Note: the PDK is modified. The flow below ran on ASAP7 with modified .lib files, in which the cells' delays, pin capacitances and power were randomly rescaled. The results are therefore not those of the original ASAP7. The other PDK files (.lef, .gds, wire RC) are unchanged.

===== src/rtl/des3_block_feeder.sv =====
// Byte-stream front-end for the 3DES encrypt->decrypt chain: packs bytes MSB-first into
// 64-bit blocks with PKCS#7 padding, launches one chain run per block and returns the result.
module des3_block_feeder #(
  parameter int unsigned TIMEOUT_CYCLES = 255
) (
  input  logic        clock,
  input  logic        rst,
  input  logic        in_valid,
  output logic        in_ready,
  input  logic [7:0]  in_byte,
  input  logic        in_last,
  output logic        des_start,
  output logic [63:0] des_plaintext,
  input  logic [63:0] des_ciphertext,
  input  logic [63:0] des_recovered,
  input  logic        des_done,
  output logic        out_valid,
  input  logic        out_ready,
  output logic [63:0] out_cipher,
  output logic        out_last,
  output logic        out_match,
  output logic        busy,
  output logic        timeout_err
);

  localparam logic [63:0] PadBlock = 64'h0808_0808_0808_0808;
  localparam logic [15:0] WdogLast = 16'(TIMEOUT_CYCLES - 32'd1);

  typedef enum logic [2:0] {
    StFill,
    StLaunch,
    StWait,
    StOut,
    StErr
  } state_e;

  state_e      r_state;
  state_e      w_state_next;
  logic [2:0]  r_count;
  logic        r_pad_pending;
  logic        r_last_flag;
  logic [15:0] r_wdog;
  logic [63:0] r_plain;
  logic [63:0] r_cipher;
  logic        r_out_last;
  logic        r_out_match;

  logic        w_accept;
  logic        w_final;
  logic        w_wdog_hit;
  logic [7:0]  w_pad_byte;
  logic [63:0] w_block;

  assign w_accept   = in_valid && (r_state == StFill);
  assign w_final    = w_accept && (in_last || (r_count == 3'd7));
  assign w_wdog_hit = (r_wdog == WdogLast);
  // Pad value is the number of bytes still missing after the current one.
  assign w_pad_byte = {5'd0, 3'd7 - r_count};

  always_comb begin
    w_block = r_plain;
    for (int i = 0; i < 8; i++) begin
      if (i == int'(r_count)) begin
        w_block[63-8*i -: 8] = in_byte;
      end else if (in_last && (i > int'(r_count))) begin
        w_block[63-8*i -: 8] = w_pad_byte;
      end
    end
  end

  always_comb begin
    w_state_next = r_state;
    unique case (r_state)
      StFill:   if (w_final) w_state_next = StLaunch;
      StLaunch: w_state_next = StWait;
      StWait: begin
        if (des_done) begin
          w_state_next = StOut;
        end else if (w_wdog_hit) begin
          w_state_next = StErr;
        end
      end
      StOut: begin
        if (out_ready) w_state_next = r_pad_pending ? StLaunch : StFill;
      end
      StErr:    w_state_next = StErr;
      default:  w_state_next = StFill;
    endcase
  end

  always_ff @(posedge clock) begin
    if (!rst) begin
      r_state <= StFill;
    end else begin
      r_state <= w_state_next;
    end
  end

  always_ff @(posedge clock) begin
    if (!rst) begin
      r_count       <= 3'd0;
      r_pad_pending <= 1'b0;
      r_last_flag   <= 1'b0;
      r_wdog        <= 16'd0;
      r_plain       <= 64'd0;
      r_cipher      <= 64'd0;
      r_out_last    <= 1'b0;
      r_out_match   <= 1'b0;
    end else begin
      unique case (r_state)
        StFill: begin
          if (w_accept) begin
            r_plain <= w_block;
            if (w_final) begin
              r_count       <= 3'd0;
              // A full final block needs a whole extra pad block behind it.
              r_pad_pending <= in_last && (r_count == 3'd7);
              r_last_flag   <= in_last && (r_count != 3'd7);
            end else begin
              r_count <= r_count + 3'd1;
            end
          end
        end
        StLaunch: r_wdog <= 16'd0;
        StWait: begin
          if (des_done) begin
            r_cipher    <= des_ciphertext;
            r_out_match <= (des_recovered == r_plain);
            r_out_last  <= r_last_flag;
          end else begin
            r_wdog <= r_wdog + 16'd1;
          end
        end
        StOut: begin
          if (out_ready) begin
            if (r_pad_pending) begin
              r_plain       <= PadBlock;
              r_pad_pending <= 1'b0;
              r_last_flag   <= 1'b1;
            end else begin
              r_count <= 3'd0;
            end
          end
        end
        default: ;
      endcase
    end
  end

  assign in_ready      = (r_state == StFill);
  assign des_start     = (r_state == StLaunch);
  assign des_plaintext = r_plain;
  assign out_valid     = (r_state == StOut);
  assign out_cipher    = r_cipher;
  assign out_last      = r_out_last;
  assign out_match     = r_out_match;
  assign busy          = (r_state != StFill);
  assign timeout_err   = (r_state == StErr);

endmodule

===== config.mk =====
export PLATFORM = asap7
export DESIGN_NAME = des3_block_feeder
export DESIGN_NICKNAME = d
export VERILOG_FILES = /design/src/rtl/des3_block_feeder.sv
export SDC_FILE = /design/constraint.sdc
export NUM_CORES = 1
export LEC_CHECK = 0
export ABC_AREA = 1
export BC_NLDM_LIB_FILES = /design/modified/asap7sc7p5t_AO_RVT_FF_nldm_211120.lib /design/modified/asap7sc7p5t_INVBUF_RVT_FF_nldm_220122.lib /design/modified/asap7sc7p5t_OA_RVT_FF_nldm_211120.lib /design/modified/asap7sc7p5t_SIMPLE_RVT_FF_nldm_211120.lib /design/modified/asap7sc7p5t_SEQ_RVT_FF_nldm_220123.lib
export BUFFER_PORTS_ARGS = -buffer_cell BUFx3_ASAP7_75t_R
export CORE_ASPECT_RATIO = 0.8
export CORE_MARGIN = 0.5
export CORE_UTILIZATION = 54
export CORNER = BC
export DETAILED_ROUTE_END_ITERATION = 6
export PLACE_DENSITY = 0.83
export REMOVE_ABC_BUFFERS = 1
export SLEW_MARGIN = 40
export SYNTH_ARGS = -nofsm -noshare
export SYNTH_HDL_FRONTEND = slang
export SYNTH_SLANG_ARGS = --single-unit

===== constraint.sdc =====
# times in ps, capacitances in fF
create_clock -name clock -period 260 [get_ports clock]
set_input_delay 39 -clock clock [delete_from_list [all_inputs] [get_ports clock]]
set_output_delay 39 -clock clock [all_outputs]
set_load 3 [all_outputs]

===== asap7_excerpts/config.mk =====
# Excerpt of asap7/config.mk
# The design's config.mk overrides what is set with ?=.
export DONT_USE_CELLS          = *x1p*_ASAP7* *xp*_ASAP7*
export DONT_USE_CELLS          += SDF* ICG*
export PLACE_DENSITY ?= 0.60
export MIN_ROUTING_LAYER       ?= M2
export MIN_CLK_ROUTING_LAYER   ?= M4
export MAX_ROUTING_LAYER       ?= M7

===== asap7_excerpts/tech.lef =====
# Excerpt of asap7/lef/asap7_tech_1x_201209.lef
LAYER M1
  TYPE ROUTING ;
  DIRECTION VERTICAL ;
  PITCH 0.036 ;
  WIDTH 0.018 ;
END M1
LAYER M2
  TYPE ROUTING ;
  DIRECTION HORIZONTAL ;
  WIDTH 0.018 ;
  PITCH 0.045 0.036 ;
END M2
LAYER M3
  TYPE ROUTING ;
  DIRECTION VERTICAL ;
  PITCH 0.036 ;
  WIDTH 0.018 ;
END M3
LAYER M4
  TYPE ROUTING ;
  DIRECTION HORIZONTAL ;
  PITCH 0.048 ;
  WIDTH 0.024 ;
END M4
LAYER M5
  TYPE ROUTING ;
  DIRECTION VERTICAL ;
  PITCH 0.048 ;
  WIDTH 0.024 ;
END M5
LAYER M6
  TYPE ROUTING ;
  DIRECTION HORIZONTAL ;
  PITCH 0.064 ;
  WIDTH 0.032 ;
END M6
LAYER M7
  TYPE ROUTING ;
  DIRECTION VERTICAL ;
  PITCH 0.064 ;
  WIDTH 0.032 ;
  TYPE ROUTING ;
  DIRECTION VERTICAL ;
END M7
# Excerpt of asap7/lef/asap7sc7p5t_28_R_1x_220121a.lef
SITE asap7sc7p5t
  CLASS CORE ;
  SIZE 0.054 BY 0.270 ;
END asap7sc7p5t

===== asap7_excerpts/setRC.tcl =====
# Excerpt of asap7/setRC.tcl
# Resistance in kohm and capacitance in fF, per um of wire. Final timing uses extracted values instead.
set_layer_rc -layer M2 -resistance 4.62311E-02 -capacitance 1.84542E-01
set_layer_rc -layer M3 -resistance 3.63251E-02 -capacitance 1.53955E-01
set_layer_rc -layer M4 -resistance 2.03083E-02 -capacitance 1.89434E-01
set_layer_rc -layer M5 -resistance 1.93005E-02 -capacitance 1.71593E-01
set_layer_rc -layer M6 -resistance 1.18619E-02 -capacitance 1.76146E-01
set_layer_rc -layer M7 -resistance 1.25311E-02 -capacitance 1.47030E-01
set_wire_rc -signal -resistance 3.23151E-02 -capacitance 1.73323E-01
set_wire_rc -clock -resistance 5.13971E-02 -capacitance 1.44549E-01

===== asap7_excerpts/modified/cells.lib =====
/* modified .lib (not the original values) */
/* An excerpt, not the whole library; the values are the modified ones that the flow read. Cells:
   for some kinds of gate, the type with the most total area after synthesis (run 1). It also covers
   part of the worst setup path after layout (run 1). Delay tables are given for some arcs of that
   path, cut to the rows and columns near its slews and loads. Where several tables fit an arc's
   edges, the slowest sets its delay; tables that set no delay on this path are left out. Further
   tables are examples, with their first few index points only. Units and nominal conditions, the
   same in each file, are given once. Everything else is left out. */
/* /design/modified/asap7sc7p5t_AO_RVT_FF_nldm_211120.lib (modified) */
library (asap7sc7p5t_AO_RVT_FF_nldm_211120) {
  delay_model : table_lookup;
  capacitive_load_unit (1,ff);
  leakage_power_unit : "1pW";
  time_unit : "1ps";
  voltage_unit : "1V";
  nom_voltage : 0.77;
  lu_table_template (delay_template_7x7_x1) {
    variable_1 : input_net_transition;
    variable_2 : total_output_net_capacitance;
  }
  cell (AO21x1_ASAP7_75t_R) {
    area : 0.08748;
    leakage_power () {
      value : 146.807;
    }
    pin (Y) {
      direction : output;
      function : "(A1 * A2) + (B)";
      timing () {
        related_pin : "A1";
        timing_sense : positive_unate;
        timing_type : combinational;
        cell_fall (delay_template_7x7_x1) {
          index_1 ("20, 40");
          index_2 ("1.44, 2.88, 5.76");
          values ( \
            "23.7422, 28.0685, 35.9736", \
            "28.5962, 33.0467, 41.079" \
          );
        }
      }
    }
    pin (A1) {
      direction : input;
      capacitance : 0.725409;
    }
    pin (A2) {
      direction : input;
      capacitance : 0.741982;
    }
    pin (B) {
      direction : input;
      capacitance : 0.742322;
    }
  }
  cell (AOI21x1_ASAP7_75t_R) {
    area : 0.11664;
    pin (Y) {
      direction : output;
      function : "(!A1 * !B) + (!A2 * !B)";
      timing () {
        related_pin : "B";
        timing_sense : negative_unate;
        timing_type : combinational;
        when : "(A1 * !A2)";
        cell_rise (delay_template_7x7_x1) {
          index_1 ("10, 20");
          index_2 ("0.72, 1.44");
          values ( \
            "10.3108, 12.4974", \
            "13.0465, 15.7944" \
          );
        }
      }
    }
    pin (A1) {
      direction : input;
      capacitance : 1.45055;
    }
    pin (A2) {
      direction : input;
      capacitance : 1.27503;
    }
    pin (B) {
      direction : input;
      capacitance : 1.4527;
    }
  }
}
/* /design/modified/asap7sc7p5t_INVBUF_RVT_FF_nldm_220122.lib (modified) */
library (asap7sc7p5t_INVBUF_RVT_FF_nldm_211120) {
  lu_table_template (delay_template_7x7_x1) {
    variable_1 : input_net_transition;
    variable_2 : total_output_net_capacitance;
  }
  cell (BUFx2_ASAP7_75t_R) {
    area : 0.0729;
    leakage_power () {
      value : 134.817;
    }
    pin (Y) {
      direction : output;
      function : "A";
    }
    pin (A) {
      direction : input;
      capacitance : 0.559731;
    }
  }
  cell (BUFx3_ASAP7_75t_R) {
    area : 0.08748;
    pin (Y) {
      direction : output;
      function : "A";
      timing () {
        related_pin : "A";
        timing_sense : positive_unate;
        timing_type : combinational;
        cell_fall (delay_template_7x7_x1) {
          index_1 ("10, 20");
          index_2 ("5.76, 11.52");
          values ( \
            "14.3072, 18.0989", \
            "16.7448, 20.5466" \
          );
        }
      }
    }
    pin (A) {
      direction : input;
      capacitance : 0.672708;
    }
  }
  cell (INVx1_ASAP7_75t_R) {
    area : 0.04374;
    leakage_power () {
      value : 35.8778;
    }
    pin (Y) {
      direction : output;
      function : "!A";
    }
    pin (A) {
      direction : input;
      capacitance : 0.902505;
    }
  }
  cell (INVx2_ASAP7_75t_R) {
    area : 0.05832;
    pin (Y) {
      direction : output;
      function : "!A";
      timing () {
        related_pin : "A";
        timing_sense : negative_unate;
        timing_type : combinational;
        cell_fall (delay_template_7x7_x1) {
          index_1 ("20, 40, 80");
          index_2 ("5.76, 11.52");
          values ( \
            "18.8208, 27.9437", \
            "24.4406, 35.8894", \
            "31.374, 47.0236" \
          );
        }
      }
    }
    pin (A) {
      direction : input;
      capacitance : 1.74299;
    }
  }
}
/* /design/modified/asap7sc7p5t_OA_RVT_FF_nldm_211120.lib (modified) */
library (asap7sc7p5t_OA_RVT_FF_nldm_211120) {
  lu_table_template (delay_template_7x7_x1) {
    variable_1 : input_net_transition;
    variable_2 : total_output_net_capacitance;
  }
  power_lut_template (power_template_7x7_x1) {
    variable_1 : input_transition_time;
    variable_2 : total_output_net_capacitance;
  }
  cell (OA211x2_ASAP7_75t_R) {
    area : 0.11664;
    leakage_power () {
      value : 119.758;
    }
    pin (Y) {
      direction : output;
      function : "(A1 * B * C) + (A2 * B * C)";
      timing () {
        related_pin : "A1";
        timing_sense : positive_unate;
        timing_type : combinational;
        cell_rise (delay_template_7x7_x1) {
          index_1 ("5, 10");
          index_2 ("1.44, 2.88");
          values ( \
            "24.0052, 27.5819", \
            "25.7656, 29.2237" \
          );
        }
      }
      internal_power () {
        related_pin : "C";
        when : "(!A1 * A2 * B)";
        rise_power (power_template_7x7_x1) {
          index_1 ("5, 10, 20");
          index_2 ("1.44, 2.88");
          values ( \
            "0.452299, 0.464123", \
            "0.448104, 0.459528", \
            "0.442898, 0.452549" \
          );
        }
      }
    }
    pin (A1) {
      direction : input;
      capacitance : 0.503284;
    }
    pin (A2) {
      direction : input;
      capacitance : 0.53049;
    }
    pin (B) {
      direction : input;
      capacitance : 0.406426;
    }
    pin (C) {
      direction : input;
      capacitance : 0.415953;
    }
  }
}
/* /design/modified/asap7sc7p5t_SIMPLE_RVT_FF_nldm_211120.lib (modified) */
library (asap7sc7p5t_SIMPLE_RVT_FF_nldm_250407) {
  lu_table_template (delay_template_7x7) {
    variable_1 : input_net_transition;
    variable_2 : total_output_net_capacitance;
  }
  power_lut_template (power_template_7x7) {
    variable_1 : input_transition_time;
    variable_2 : total_output_net_capacitance;
  }
  cell (AND2x2_ASAP7_75t_R) {
    area : 0.08748;
    cell_leakage_power : 124.29;
    leakage_power () {
      value : 124.29;
    }
    pin (Y) {
      direction : output;
      function : "(A * B)";
    }
    pin (A) {
      direction : input;
      capacitance : 0.746496;
    }
    pin (B) {
      direction : input;
      capacitance : 0.761655;
    }
  }
  cell (AND3x2_ASAP7_75t_R) {
    area : 0.10206;
    pin (Y) {
      direction : output;
      function : "(A * B * C)";
      timing () {
        related_pin : "A";
        timing_sense : positive_unate;
        timing_type : combinational;
        cell_rise (delay_template_7x7) {
          index_1 ("20, 40, 80");
          index_2 ("5.76, 11.52");
          values ( \
            "28.4615, 36.0512", \
            "32.5804, 40.2301", \
            "38.0777, 45.7863" \
          );
        }
      }
    }
    pin (A) {
      direction : input;
      capacitance : 0.863446;
    }
    pin (B) {
      direction : input;
      capacitance : 0.808282;
    }
    pin (C) {
      direction : input;
      capacitance : 0.852084;
    }
  }
  cell (NAND2x1_ASAP7_75t_R) {
    area : 0.08748;
    cell_leakage_power : 64.9903;
    leakage_power () {
      value : 64.9903;
    }
    pin (Y) {
      direction : output;
      function : "(!A) + (!B)";
      timing () {
        related_pin : "A";
        timing_sense : negative_unate;
        timing_type : combinational;
        cell_rise (delay_template_7x7) {
          index_1 ("5, 10");
          index_2 ("0.72, 1.44, 2.88");
          values ( \
            "9.84877, 12.3916, 17.3346", \
            "11.9304, 14.4884, 19.465" \
          );
        }
      }
    }
    pin (A) {
      direction : input;
      capacitance : 1.49978;
    }
    pin (B) {
      direction : input;
      capacitance : 1.50196;
    }
  }
  cell (NOR2x1_ASAP7_75t_R) {
    area : 0.08748;
    cell_leakage_power : 65.5982;
    leakage_power () {
      value : 65.5982;
    }
    pin (Y) {
      direction : output;
      function : "(!A * !B)";
      timing () {
        related_pin : "A";
        timing_sense : negative_unate;
        timing_type : combinational;
        cell_rise (delay_template_7x7) {
          index_1 ("5, 10, 20");
          index_2 ("0.72, 1.44, 2.88");
          values ( \
            "6.38392, 8.16131, 11.6376", \
            "7.53061, 9.36473, 12.8585", \
            "9.00791, 11.1947, 15.0768" \
          );
        }
      }
      internal_power () {
        related_pin : "B";
        rise_power (power_template_7x7) {
          index_1 ("5, 10, 20");
          index_2 ("0.72, 1.44");
          values ( \
            "0.81006, 0.828781", \
            "0.789246, 0.804771", \
            "0.785568, 0.793445" \
          );
        }
      }
    }
    pin (A) {
      direction : input;
      capacitance : 1.14391;
    }
    pin (B) {
      direction : input;
      capacitance : 1.1594;
    }
  }
  cell (OR5x1_ASAP7_75t_R) {
    area : 0.11664;
    cell_leakage_power : 78.6523;
    leakage_power () {
      value : 78.6523;
    }
    pin (Y) {
      direction : output;
      function : "(A) + (B) + (C) + (D) + (E)";
      timing () {
        related_pin : "A";
        timing_sense : positive_unate;
        timing_type : combinational;
        cell_rise (delay_template_7x7) {
          index_1 ("5, 10");
          index_2 ("0.72, 1.44");
          values ( \
            "9.84944, 11.6092", \
            "11.0975, 12.857" \
          );
        }
      }
    }
    pin (A) {
      direction : input;
      capacitance : 0.618401;
    }
    pin (B) {
      direction : input;
      capacitance : 0.569501;
    }
    pin (C) {
      direction : input;
      capacitance : 0.567317;
    }
    pin (D) {
      direction : input;
      capacitance : 0.567759;
    }
    pin (E) {
      direction : input;
      capacitance : 0.612197;
    }
  }
  cell (XNOR2x2_ASAP7_75t_R) {
    area : 0.16038;
    cell_leakage_power : 234.635;
    leakage_power () {
      value : 234.635;
    }
    pin (Y) {
      direction : output;
      function : "(A * B) + (!A * !B)";
      timing () {
        related_pin : "A";
        timing_sense : non_unate;
        timing_type : combinational;
        cell_rise (delay_template_7x7) {
          index_1 ("5, 10, 20");
          index_2 ("1.44, 2.88");
          values ( \
            "27.9927, 31.0536", \
            "29.5524, 32.6207", \
            "32.2824, 35.3468" \
          );
        }
      }
    }
    pin (A) {
      direction : input;
      capacitance : 1.32033;
    }
    pin (B) {
      direction : input;
      capacitance : 1.23749;
    }
  }
}
/* /design/modified/asap7sc7p5t_SEQ_RVT_FF_nldm_220123.lib (modified) */
library (asap7sc7p5t_SEQ_RVT_FF_nldm_220123) {
  lu_table_template (delay_template_7x7) {
    variable_1 : input_net_transition;
    variable_2 : total_output_net_capacitance;
  }
  power_lut_template (passive_power_template_7x1) {
    variable_1 : input_transition_time;
  }
  cell (DFFHQNx1_ASAP7_75t_R) {
    area : 0.2916;
    leakage_power () {
      value : 149.191;
    }
    pin (QN) {
      direction : output;
      function : "IQN";
      timing () {
        related_pin : "CLK";
        timing_sense : non_unate;
        timing_type : rising_edge;
        cell_fall (delay_template_7x7) {
          index_1 ("10, 20");
          index_2 ("1.44, 2.88, 5.76, 11.52");
          values ( \
            "50.7513, 58.6092, 70.6574, 90.735", \
            "54.445, 62.2947, 74.3468, 94.4656" \
          );
        }
      }
    }
    pin (CLK) {
      direction : input;
      capacitance : 0.584651;
      internal_power () {
        when : "(!D * !QN)";
        fall_power (passive_power_template_7x1) {
          index_1 ("5, 10");
          values ( \
            "1.05841, 1.04987" \
          );
        }
      }
    }
    pin (D) {
      direction : input;
      capacitance : 0.695912;
    }
    ff (IQN,IQNN) {
      clocked_on : "CLK";
      next_state : "!D";
    }
  }
}

(results with the modified .lib)
## Use of the excerpt's cells after synthesis (run 1)

Cells by type:

| cell | number | area of all instances (sq um) |
|---|---|---|
| DFFHQNx1 | 154 | 44.906 |
| NOR2x1 | 151 | 13.209 |
| OA211x2 | 69 | 8.048 |
| OR5x1 | 65 | 7.582 |
| INVx1 | 167 | 7.305 |
| XNOR2x2 | 44 | 7.057 |
| AO21x1 | 63 | 5.511 |
| AND2x2 | 61 | 5.336 |
| BUFx2 | 61 | 4.447 |
| NAND2x1 | 28 | 2.449 |
| AOI21x1 | 18 | 2.100 |
| BUFx3 | 4 | 0.350 |
| AND3x2 | 3 | 0.306 |
| INVx2 | 5 | 0.292 |
| types not in the excerpt (19) | 149 | 15.586 |
| total | 1,042 | 124.484 |

## Slew, load and delay along the final worst setup path (run 1)

Loads are pin plus wire capacitance. Wire resistance can move a delay away from a plain table lookup.

| start of the path | value |
|---|---|
| path kind | register to register |
| clock arrival at the launching flip-flop | 47.6 ps |

Arcs:

| cell | arc | edge in and out | input wire delay (ps) | input slew (ps) | fanout | output load (fF) | arc delay (ps) |
|---|---|---|---|---|---|---|---|
| DFFHQNx1 | CLK -> QN | rise -> fall | 0.0 | 10.6 | 4 | 4.48 | 65.4 |
| AND3x1 | C -> Y | fall -> fall | 0.2 | 45.9 | 4 | 3.13 | 24.3 |
| BUFx3 | A -> Y | fall -> fall | 0.1 | 17.0 | 6 | 8.35 | 17.3 |
| INVx4 | A -> Y | fall -> rise | 0.9 | 14.6 | 4 | 5.56 | 12.8 |
| AO21x1 | B -> Y | rise -> rise | 0.3 | 16.4 | 3 | 2.94 | 22.0 |
| AND3x2 | A -> Y | rise -> rise | 0.2 | 24.0 | 8 | 8.65 | 32.5 |
| INVx2 | A -> Y | rise -> fall | 1.1 | 30.2 | 7 | 6.21 | 22.2 |
| AO21x1 | A1 -> Y | fall -> fall | 0.7 | 29.6 | 1 | 1.70 | 26.8 |
| AOI21x1 | B -> Y | fall -> rise | 0.2 | 14.7 | 1 | 0.72 | 11.6 |

| at the end point | value |
|---|---|
| arrival time | 286.4 ps |
| data required time | 292.4 ps |
| slack | 6.0 ps |

(results with the modified .lib)
==> flow_summary.json, run 1 <==
{
  "outcome": "complete, no violations",
  "drtAntennaViolNets": 0,
  "ctsLongestPathBuffers": 2,
  "holdPathStages": 3,
  "min_period_over_period_pct": 97.7,
  "cp.required_ps": 292,
  "rsz0062_at_grt": "false",
  "reg2reg_depth": 8,
  "max-vdd-ir-drop_mv": 10.7,
  "p_leak_uw": 0.141,
  "clock_latency_ps": 49,
  "clk_pin_slew_ps": 11,
  "synth-xor-area-share_pct": 6.18,
  "p_per_area_mw_per_mm2": 34100,
  "fin_cells": 1430,
  "multi_input_area_um2": 66.5,
  "holdCritStartpoint": "in_byte[5]",
  "holdPathEnd": "des_plaintext[61]",
  "fin_util_pct": 68.5,
  "power.total_uw": 5330,
  "hold_class": "in2reg",
  "cap_violations": 0,
  "drt-m2-wl_mm": 1.13,
  "die_h_um": 14.6,
  "start_util_pct": 54.6,
  "synth-seq-cells": 154,
  "rows": 50,
  "route.m3.wl_mm": 1.28,
  "cp_data_arrival_time_ps": 286,
  "setup-tns-final_ps": 0,
  "synth_comb_area_leader": "simple AND/OR/NAND/NOR gates",
  "dr_wl_m4_um": 331,
  "fin_nets": 1459,
  "period_needed_ps": 254,
  "final_layout_size_suffix_gt1_share_pct": 46.7,
  "hold_buffers": 0,
  "wl_per_cell_um": 2.04,
  "gr-usage-all-layers_pct": 13.4,
  "cp_max_fo": 8,
  "rr_startpoint": "r_state[0]",
  "vias": 10200,
  "drt_iter0_markers": 314,
  "synthSimpleGateAreaFrac_pct": 28.5,
  "synth_fa_ha_area_share_pct": 0,
  "ys_seq_area_share_pct": 36.1,
  "r2r_slack_ps": 6,
  "worst_clock_skew_ps": 3.96,
  "critPathLaunchType": "register",
  "cts-root-buf": "BUFx4",
  "ios": 277,
  "end_kind": "register",
  "hold_viol": 0,
  "ff_latch_area_um2": 44.9,
  "yosysUniqueCellTypes": 33,
  "dr.pass1.iters": 4,
  "port_buffers": 276,
  "grt_pass1_vias": 9271,
  "max_freq_mhz": 3940,
  "layout_setup_ws_ps": 5.98,
  "htree_levels": 4,
  "grt_max_degree": 108,
  "synthToLayoutAreaGrowth_pct": 25.5,
  "fillers": 1255,
  "drv_slew": 0,
  "totalWireLength_mm": 2.92,
  "max_slew_margin_pct": 64.9,
  "r2r_end": "des_plaintext[63]",
  "die_x_um": 18.0,
  "synth_area_um2": 124,
  "highest_layer": "M5",
  "diodes": 0,
  "synth_cells": 1042,
  "dp_hpwl_mm": 2.17,
  "avgSynthCellArea_um2": 0.119,
  "die_area_um2": 262,
  "post-place-ws_ps": -0.0392,
  "placed_cells": 1395,
  "cts_buffers": 17,
  "drc": 0,
  "gp_congestion": 0.581,
  "grt_pass1_wl_mm": 4.52,
  "cts_tree": "done",
  "path_class": "reg2reg",
  "synth_compound_area_share_pct": 18.7,
  "core_um2": 228,
  "clock_sinks": 154,
  "cp-startpoint": "r_state[0]",
  "viasPerCell": 7.16,
  "yosys_warnings": 1,
  "setup_viol": 0,
  "grt_overflow": 0,
  "worst_slew_pin_slew_ps": 112
}
==> worst max-delay path, stage by stage (launching register included) <==
cell and delay, ps:
DFFHQNx1 65, AND3x1 24, BUFx3 17, INVx4 13, AO21x1 22, AND3x2 33
INVx2 22, AO21x1 27, AOI21x1 12
==> final cells by class <==
type	count	share of cell area, %
timing repair buffer	324	18.3
tap	100	1.87
multi-input combinational	645	42.5
sequential	154	28.7
inverter	175	5.05
clock buffer	18	2.22
clock inverter	14	1.25
==> cell usage in the layout (no fill, tap or decap), types with 4 or more instances in the layout <==
master,instances
BUFx3,319
INVx1,166
DFFHQNx1,153
NOR2x1,151
OA211x2,69
OR5x1,65
AO21x1,62
AND2x2,61
OA21x2,53
XNOR2x2,44
NAND2x1,28
AND3x1,23
AOI21x1,18
BUFx10,16
OR3x1,13
OR2x2,13
INVx2,7
OAI21x1,7
OR4x1,7
INVx5,7
AO32x1,6
BUFx6f,5
INVx3,4
AND4x1,4
NOR2x2,4
XOR2x2,4
==> power by group <==
part           switching, uW  total (uW)  internal [uW]
sequential               186        2030           1840
combinational           1010        2350           1340
clock                    453         955            502
==> metrics by stage <==
stage / hold slack (ps) / cell area, um^2
global route: 7.80 / 156
finish: 9.82 / 156
global placement: 58.8 / 151
floorplan: 35.1 / 119
detailed placement: 59.9 / 151
CTS: 8.61 / 156
==> sequential cells by signal, indices dropped and copies added, names as in the netlist <==
register and flops:
r_last_flag 1, out_last 1, r_wdog 16, r_count 3, out_match 1, out_cipher 64, r_state 3, des_plaintext 64
r_pad_pending 1
==> cells in the mapped netlist <==
cell type	number	area share [%]
AO32x1	6	0.56
INVx4	1	0.070
OR3x1	13	0.91
BUFx6f	3	0.35
OA21x2	53	4.3
NOR2x1	151	11
BUFx3	4	0.28
XNOR2x2	44	5.7
OR2x2	13	0.91
OA211x2	69	6.5
NOR2x2	4	0.47
AO21x2	2	0.16
OAI21x1	7	0.66
OR4x1	7	0.57
AOI21x1	18	1.7
NAND2x2	1	0.12
INVx2	5	0.23
DFFHQNx1	154	36
NOR3x1	2	0.26
AO21x1	63	4.4
AND4x1	4	0.33
NAND2x1	28	2.0
INVx1	167	5.9
AOI211x1	3	0.42
OR5x1	65	6.1
AND3x2	3	0.25
AND3x1	23	1.6
XOR2x2	4	0.52
INVx3	1	0.059
INVx6	1	0.094
AND5x1	1	0.094
BUFx2	61	3.6
AND2x2	61	4.3
==> kinds of logic after synthesis <==
family / after synthesis
XOR/XNOR: 48
AO/OA/AOI/OAI: 221
flip-flops: 154
AND/OR/NAND/NOR: 376
buffers and inverters: 243
==> layer usage <==
| layer | global-route usage [%] | vias to the layer above |
|---|---|---|
| M4 | 3.91 | 205 |
| M2 | 33.0 | 5250 |
| M7 | 0 | - |
| M3 | 24.2 | 776 |
| M6 | 0 | 0 |
| M1 | - | 4010 |
| M5 | 5.04 | 0 |
==> repair_timing <==
| item | in CTS | in global routing |
|---|---|---|
| resized for setup | 0 | 1 |
| pin swaps | 1 | 0 |
| setup buffers | 2 | 1 |
| endpoints found under the setup margin | 1 | 2 |
| cloned | 0 | 0 |
==> how the worst max path moves through the flow <==
stage	depth (start not counted)	endpoint
floorplan	7	des_plaintext[10]
global placement	8	des_plaintext[2]
detailed placement	8	des_plaintext[2]
CTS	9	des_plaintext[63]
global route	8	des_plaintext[63]
finish	8	des_plaintext[63]
Power figures use the tool's default switching activity.
==> inputs of run 2 (changes only) <==
--- a/config.mk
+++ b/config.mk
@@ -12,7 +12,9 @@
 export CORE_MARGIN = 0.5
 export CORE_UTILIZATION = 54
 export CORNER = BC
+export CTS_CLUSTER_DIAMETER = 8
 export DETAILED_ROUTE_END_ITERATION = 6
+export MAX_ROUTING_LAYER = M5
 export PLACE_DENSITY = 0.83
 export REMOVE_ABC_BUFFERS = 1
 export SLEW_MARGIN = 40
(results with the modified .lib)
==> flow_summary.json, run 2 (synthesis gave the netlist of run 1 again) <==
{
  "critPathLaunchType": "register",
  "worst_slew_pin_slew_ps": 118,
  "dr.pass1.iters": 4,
  "htree_levels": 4,
  "cp.required_ps": 293,
  "p_leak_uw": 0.140,
  "port_buffers": 276,
  "drv_slew": 0,
  "clock_latency_ps": 51,
  "start_util_pct": 54.6,
  "hold_buffers": 0,
  "max-vdd-ir-drop_mv": 10.4,
  "r2r_slack_ps": 5,
  "cts_buffers": 17,
  "die_area_um2": 262,
  "clock_sinks": 154,
  "layout_commonest_cell": "BUFx3",
  "totalWireLength_mm": 2.93,
  "drtAntennaViolNets": 0,
  "dp_hpwl_mm": 2.18,
  "reg2reg_depth": 9,
  "clk_pin_slew_ps": 11,
  "grt_pass1_wl_mm": 4.56,
  "multi_input_area_um2": 66.5,
  "gp_congestion": 0.625,
  "drc": 0,
  "final_layout_size_suffix_gt1_share_pct": 46.6,
  "grt_pass1_vias": 9309,
  "outcome": "complete, no violations",
  "period_needed_ps": 255,
  "hold_viol": 0,
  "holdWs_ps": 6.02,
  "fillers": 1190,
  "min_period_over_period_pct": 98.1,
  "fin_nets": 1457,
  "synthToLayoutAreaGrowth_pct": 25.3,
  "route.m3.wl_mm": 1.27,
  "holdPathStages": 3,
  "ff_latch_area_um2": 44.9,
  "wl_per_cell_um": 2.05,
  "cts-root-buf": "BUFx4",
  "cp_max_fo": 8,
  "dr_wl_m4_um": 340,
  "vias": 10200,
  "die_x_um": 18.0,
  "rsz0062_at_grt": "false",
  "path_class": "reg2reg",
  "gr-usage-all-layers_pct": 17.7,
  "place_area_um2": 150,
  "cts_tree": "done",
  "setup_viol": 0,
  "viasPerCell": 7.15,
  "max_slew_margin_pct": 63.1,
  "worst_clock_skew_ps": 6.88,
  "grt_overflow": 0,
  "final_cell_area_um2": 156,
  "cap_violations": 0,
  "cp_data_arrival_time_ps": 288,
  "die_h_um": 14.6,
  "hold_class": "in2reg",
  "drt_iter0_markers": 334,
  "grt_max_degree": 66,
  "core_um2": 228,
  "rows": 50,
  "p_per_area_mw_per_mm2": 34200,
  "max_freq_mhz": 3920,
  "diodes": 0,
  "final_cell_mix": "319 x BUFx3, 166 x INVx1, 152 x DFFHQNx1",
  "ctsLongestPathBuffers": 2,
  "drt-m2-wl_mm": 1.13,
  "ios": 277,
  "end_kind": "register"
}
-- run 2: cell count changes in the layout (fill, tap and decap cells not counted), sizes merged --
cell  change
BUF       -2
-- run 2: stage by stage --
| step | utilization, % | setup TNS, ps | worst slack, ps | std cells | power, uW |
|---|---|---|---|---|---|
| finish | 68.4 | 0 | 4.94 | 1428 | 5330 |
| global route | 68.4 | 0 | 0.671 | 1428 | 5440 |
| CTS | 68.3 | 0 | 8.38 | 1427 | 5330 |
| detailed placement | 65.8 | -0.0365 | -0.0365 | 1393 | 4390 |
| global placement | 65.8 | 0 | 2.85 | 1393 | 4380 |
| floorplan | - | -26326 | -192 | 974 | 3740 |
-- run 2: path summary, 6_finish.rpt --
| path | to | from |
|---|---|---|
| max | des_plaintext[63] | r_state[2] |
| min | des_plaintext[61] | in_byte[5] |
| max reg2reg | des_plaintext[63] | r_state[2] |
| min reg2reg | r_wdog[1] | r_wdog[1] |
-- run 2: layer usage --
layer	up-vias	GRT usage [%]	part of all wire, %
M1	4006	-	-
M2	5235	32.6	39
M3	763	24.4	44
M4	212	4.64	12
M5	0	5.43	6.0
M6	0	-	0
M7	-	-	0
-- run 2: cell type report --
cell class / count / share of cell area [%]
Tap cell: 100 / 1.87
Sequential cell: 154 / 28.8
Inverter: 175 / 5.06
Clock buffer: 18 / 2.22
Timing Repair Buffer: 322 / 18.2
Multi-Input combinational cell: 645 / 42.6
Clock inverter: 14 / 1.27
-- run 2: power by group --
part           switching, uW  total [uW]  internal, uW
registers                187        2030          1840
clock network            456         960           503
logic                   1010        2340          1340
total                   1650        5330          3680
-- run 2: worst max-delay path, cell delays in order, from the launching register on --
cell,delay (ps)
DFFHQNx1,57
BUFx3,17
AND3x1,16
BUFx3,17
INVx4,13
AO21x1,22
AND3x2,32
INVx2,22
AO21x1,27
AOI21x1,12
-- run 2: what timing repair did --
action | in CTS | in global routing
gates resized for setup | 0 | 1
pin swaps | 1 | 0
endpoints found under the setup margin | 1 | 3
setup buffers | 2 | 1
==> inputs of run 3 (changes only) <==
--- a/config.mk
+++ b/config.mk
@@ -8,7 +8,6 @@
 export ABC_AREA = 1
 export BC_NLDM_LIB_FILES = /design/modified/asap7sc7p5t_AO_RVT_FF_nldm_211120.lib /design/modified/asap7sc7p5t_INVBUF_RVT_FF_nldm_220122.lib /design/modified/asap7sc7p5t_OA_RVT_FF_nldm_211120.lib /design/modified/asap7sc7p5t_SIMPLE_RVT_FF_nldm_211120.lib /design/modified/asap7sc7p5t_SEQ_RVT_FF_nldm_220123.lib
 export BUFFER_PORTS_ARGS = -buffer_cell BUFx3_ASAP7_75t_R
-export CORE_ASPECT_RATIO = 0.8
 export CORE_MARGIN = 0.5
 export CORE_UTILIZATION = 54
 export CORNER = BC
==> constraint.sdc (replaced) <==
# times in ps, capacitances in fF
create_clock -name clock -period 260 [get_ports clock]
set_input_delay 13 -clock clock [delete_from_list [all_inputs] [get_ports clock]]
set_output_delay 13 -clock clock [all_outputs]
set_load 3 [all_outputs]
(results with the modified .lib)
==> flow_summary.json, run 3 (synthesis gave the netlist of run 1 again) <==
{
  "fin_util_pct": 68.5,
  "final_cell_mix": "303 x BUFx3, 166 x INVx1, 153 x DFFHQNx1",
  "fin_nets": 1465,
  "rows": 56,
  "final_layout_size_suffix_gt1_share_pct": 47.1,
  "end_kind": "register",
  "crit_cells": 8,
  "cts_buffers": 17,
  "hold_class": "in2reg",
  "clock_sinks": 154,
  "drv_slew": 0,
  "ctsLongestPathBuffers": 2,
  "cts_setup_buffers": 0,
  "die_x_um": 16.2,
  "clk_pin_slew_ps": 14,
  "rr_startpoint": "r_state[0]",
  "max_slew_margin_pct": 56.8,
  "cap_violations": 0,
  "reg2reg_depth": 8,
  "die_h_um": 16.2,
  "totalWireLength_mm": 2.95,
  "start_util_pct": 54.5,
  "crit_top_cell": "AO21x1",
  "period_needed_ps": 255,
  "gr-usage-all-layers_pct": 17.5,
  "rsz0062_at_grt": "false",
  "grt_overflow": 0,
  "synthToLayoutAreaGrowth_pct": 25.8,
  "cp-startpoint": "r_state[0]",
  "critPathLaunchType": "register",
  "dr.pass1.iters": 4,
  "cp-endpoint": "des_plaintext[18]",
  "wl_per_cell_um": 2.04,
  "p_leak_uw": 0.140,
  "worst_slew_pin_slew_ps": 138,
  "r2r_slack_ps": 5,
  "path_cells": "INVx2 -> AND3x1 -> AO21x2 -> NAND2x2 -> BUFx6f -> AO21x1 -> AO21x1 -> NOR2x1",
  "vias": 10200,
  "grt_pass1_wl_mm": 4.55,
  "cts-root-buf": "BUFx4",
  "drc": 0,
  "grt_pass1_vias": 9391,
  "min_period_over_period_pct": 97.9,
  "outcome": "complete, no violations",
  "ios": 277,
  "viasPerCell": 7.04,
  "layout_commonest_cell": "BUFx3",
  "cts_tree": "done",
  "crit_path_top_delay_cell": "DFFHQNx1",
  "cp_data_arrival_time_ps": 291,
  "grt_max_degree": 66,
  "hold_viol": 0,
  "cp.buffers_inverters": 2,
  "multi_input_area_um2": 66.5,
  "port_buffers": 276,
  "worst_clock_skew_ps": 3.82,
  "gp_congestion": 0.650,
  "htree_levels": 4,
  "setup_viol": 0,
  "setup-tns-final_ps": 0,
  "critical-path-top-delay-family": "compound AO/OA/AOI/OAI gates",
  "drt_iter0_markers": 245,
  "slowest_delay_ps": 66,
  "diodes": 0,
  "max-vdd-ir-drop_mv": 10.4,
  "ff_latch_area_um2": 44.9,
  "dp_hpwl_mm": 2.20,
  "p_per_area_mw_per_mm2": 34100,
  "path_class": "reg2reg",
  "r2r_end": "des_plaintext[18]",
  "cp.required_ps": 296,
  "cp_max_fo": 13,
  "core_um2": 229,
  "die_area_um2": 262,
  "fillers": 1206,
  "max_freq_mhz": 3930,
  "clock_latency_ps": 49,
  "drtAntennaViolNets": 0
}
run 3: through the flow:
| stage | std cells | power (uW) | setup WS, ps | hold WS (ps) | instance area (um^2) |
|---|---|---|---|---|---|
| global placement | 1391 | 4340 | 8.81 | 35.8 | 149 |
| floorplan | 974 | 3740 | -192 | 9.12 | 119 |
| CTS | 1438 | 5340 | 9.06 | 0.0339 | 156 |
| detailed placement | 1391 | 4350 | 3.88 | 36.3 | 149 |
| finish | 1448 | 5340 | 5.37 | 1.15 | 157 |
| global route | 1448 | 5450 | 0.474 | 0.0108 | 157 |
run 3: layer usage:
layer	global-route usage, %	vias up	wire [um]
M4	4.19	217	328
M3	25.2	725	1350
M2	31.3	5235	1080
M1	-	4022	-
M6	-	0	0
M7	-	-	0
M5	5.51	0	188
run 3: area by class of cell:
class                      instances  share of cell area, %
clock buffer                      19                   2.56
clock inverter                    13                  0.857
inverter                         175                   5.04
multi-input combinational        645                   42.5
sequential                       154                   28.7
tap                              112                   2.09
timing repair buffer             330                   18.3
run 3: worst min-delay path by stage:
stage,from,endpoint,slack (ps),cells after the start
detailed placement,in_byte[7],des_plaintext[63],36,3
finish,des_ciphertext[38],out_cipher[38],1,3
global route,des_ciphertext[46],out_cipher[46],0.01,3
CTS,des_ciphertext[32],out_cipher[32],0.03,3
floorplan,rst,r_pad_pending,9,1
global placement,in_byte[7],des_plaintext[63],36,3
run 3: what timing repair did:
action / in CTS / in global routing
hold buffers: 15 / 10
hold endpoints to repair: 29 / 10
endpoints found under the setup margin: 0 / 7
gates resized for setup: 0 / 3
run 3: worst register-to-register path: stages, from the launching register on:
cell      delay [ps]
DFFHQNx1          66
INVx2             23
AND3x1            22
AO21x2            22
NAND2x2           10
BUFx6f            14
AO21x1            47
AO21x1            32
NOR2x1             8
run 3: where the power goes:
part           switching [uW]  total [uW]  internal, uW
logic                    1000        2310          1300
clock network             440        1010           569
registers                 182        2020          1840
total                    1630        5340          3710
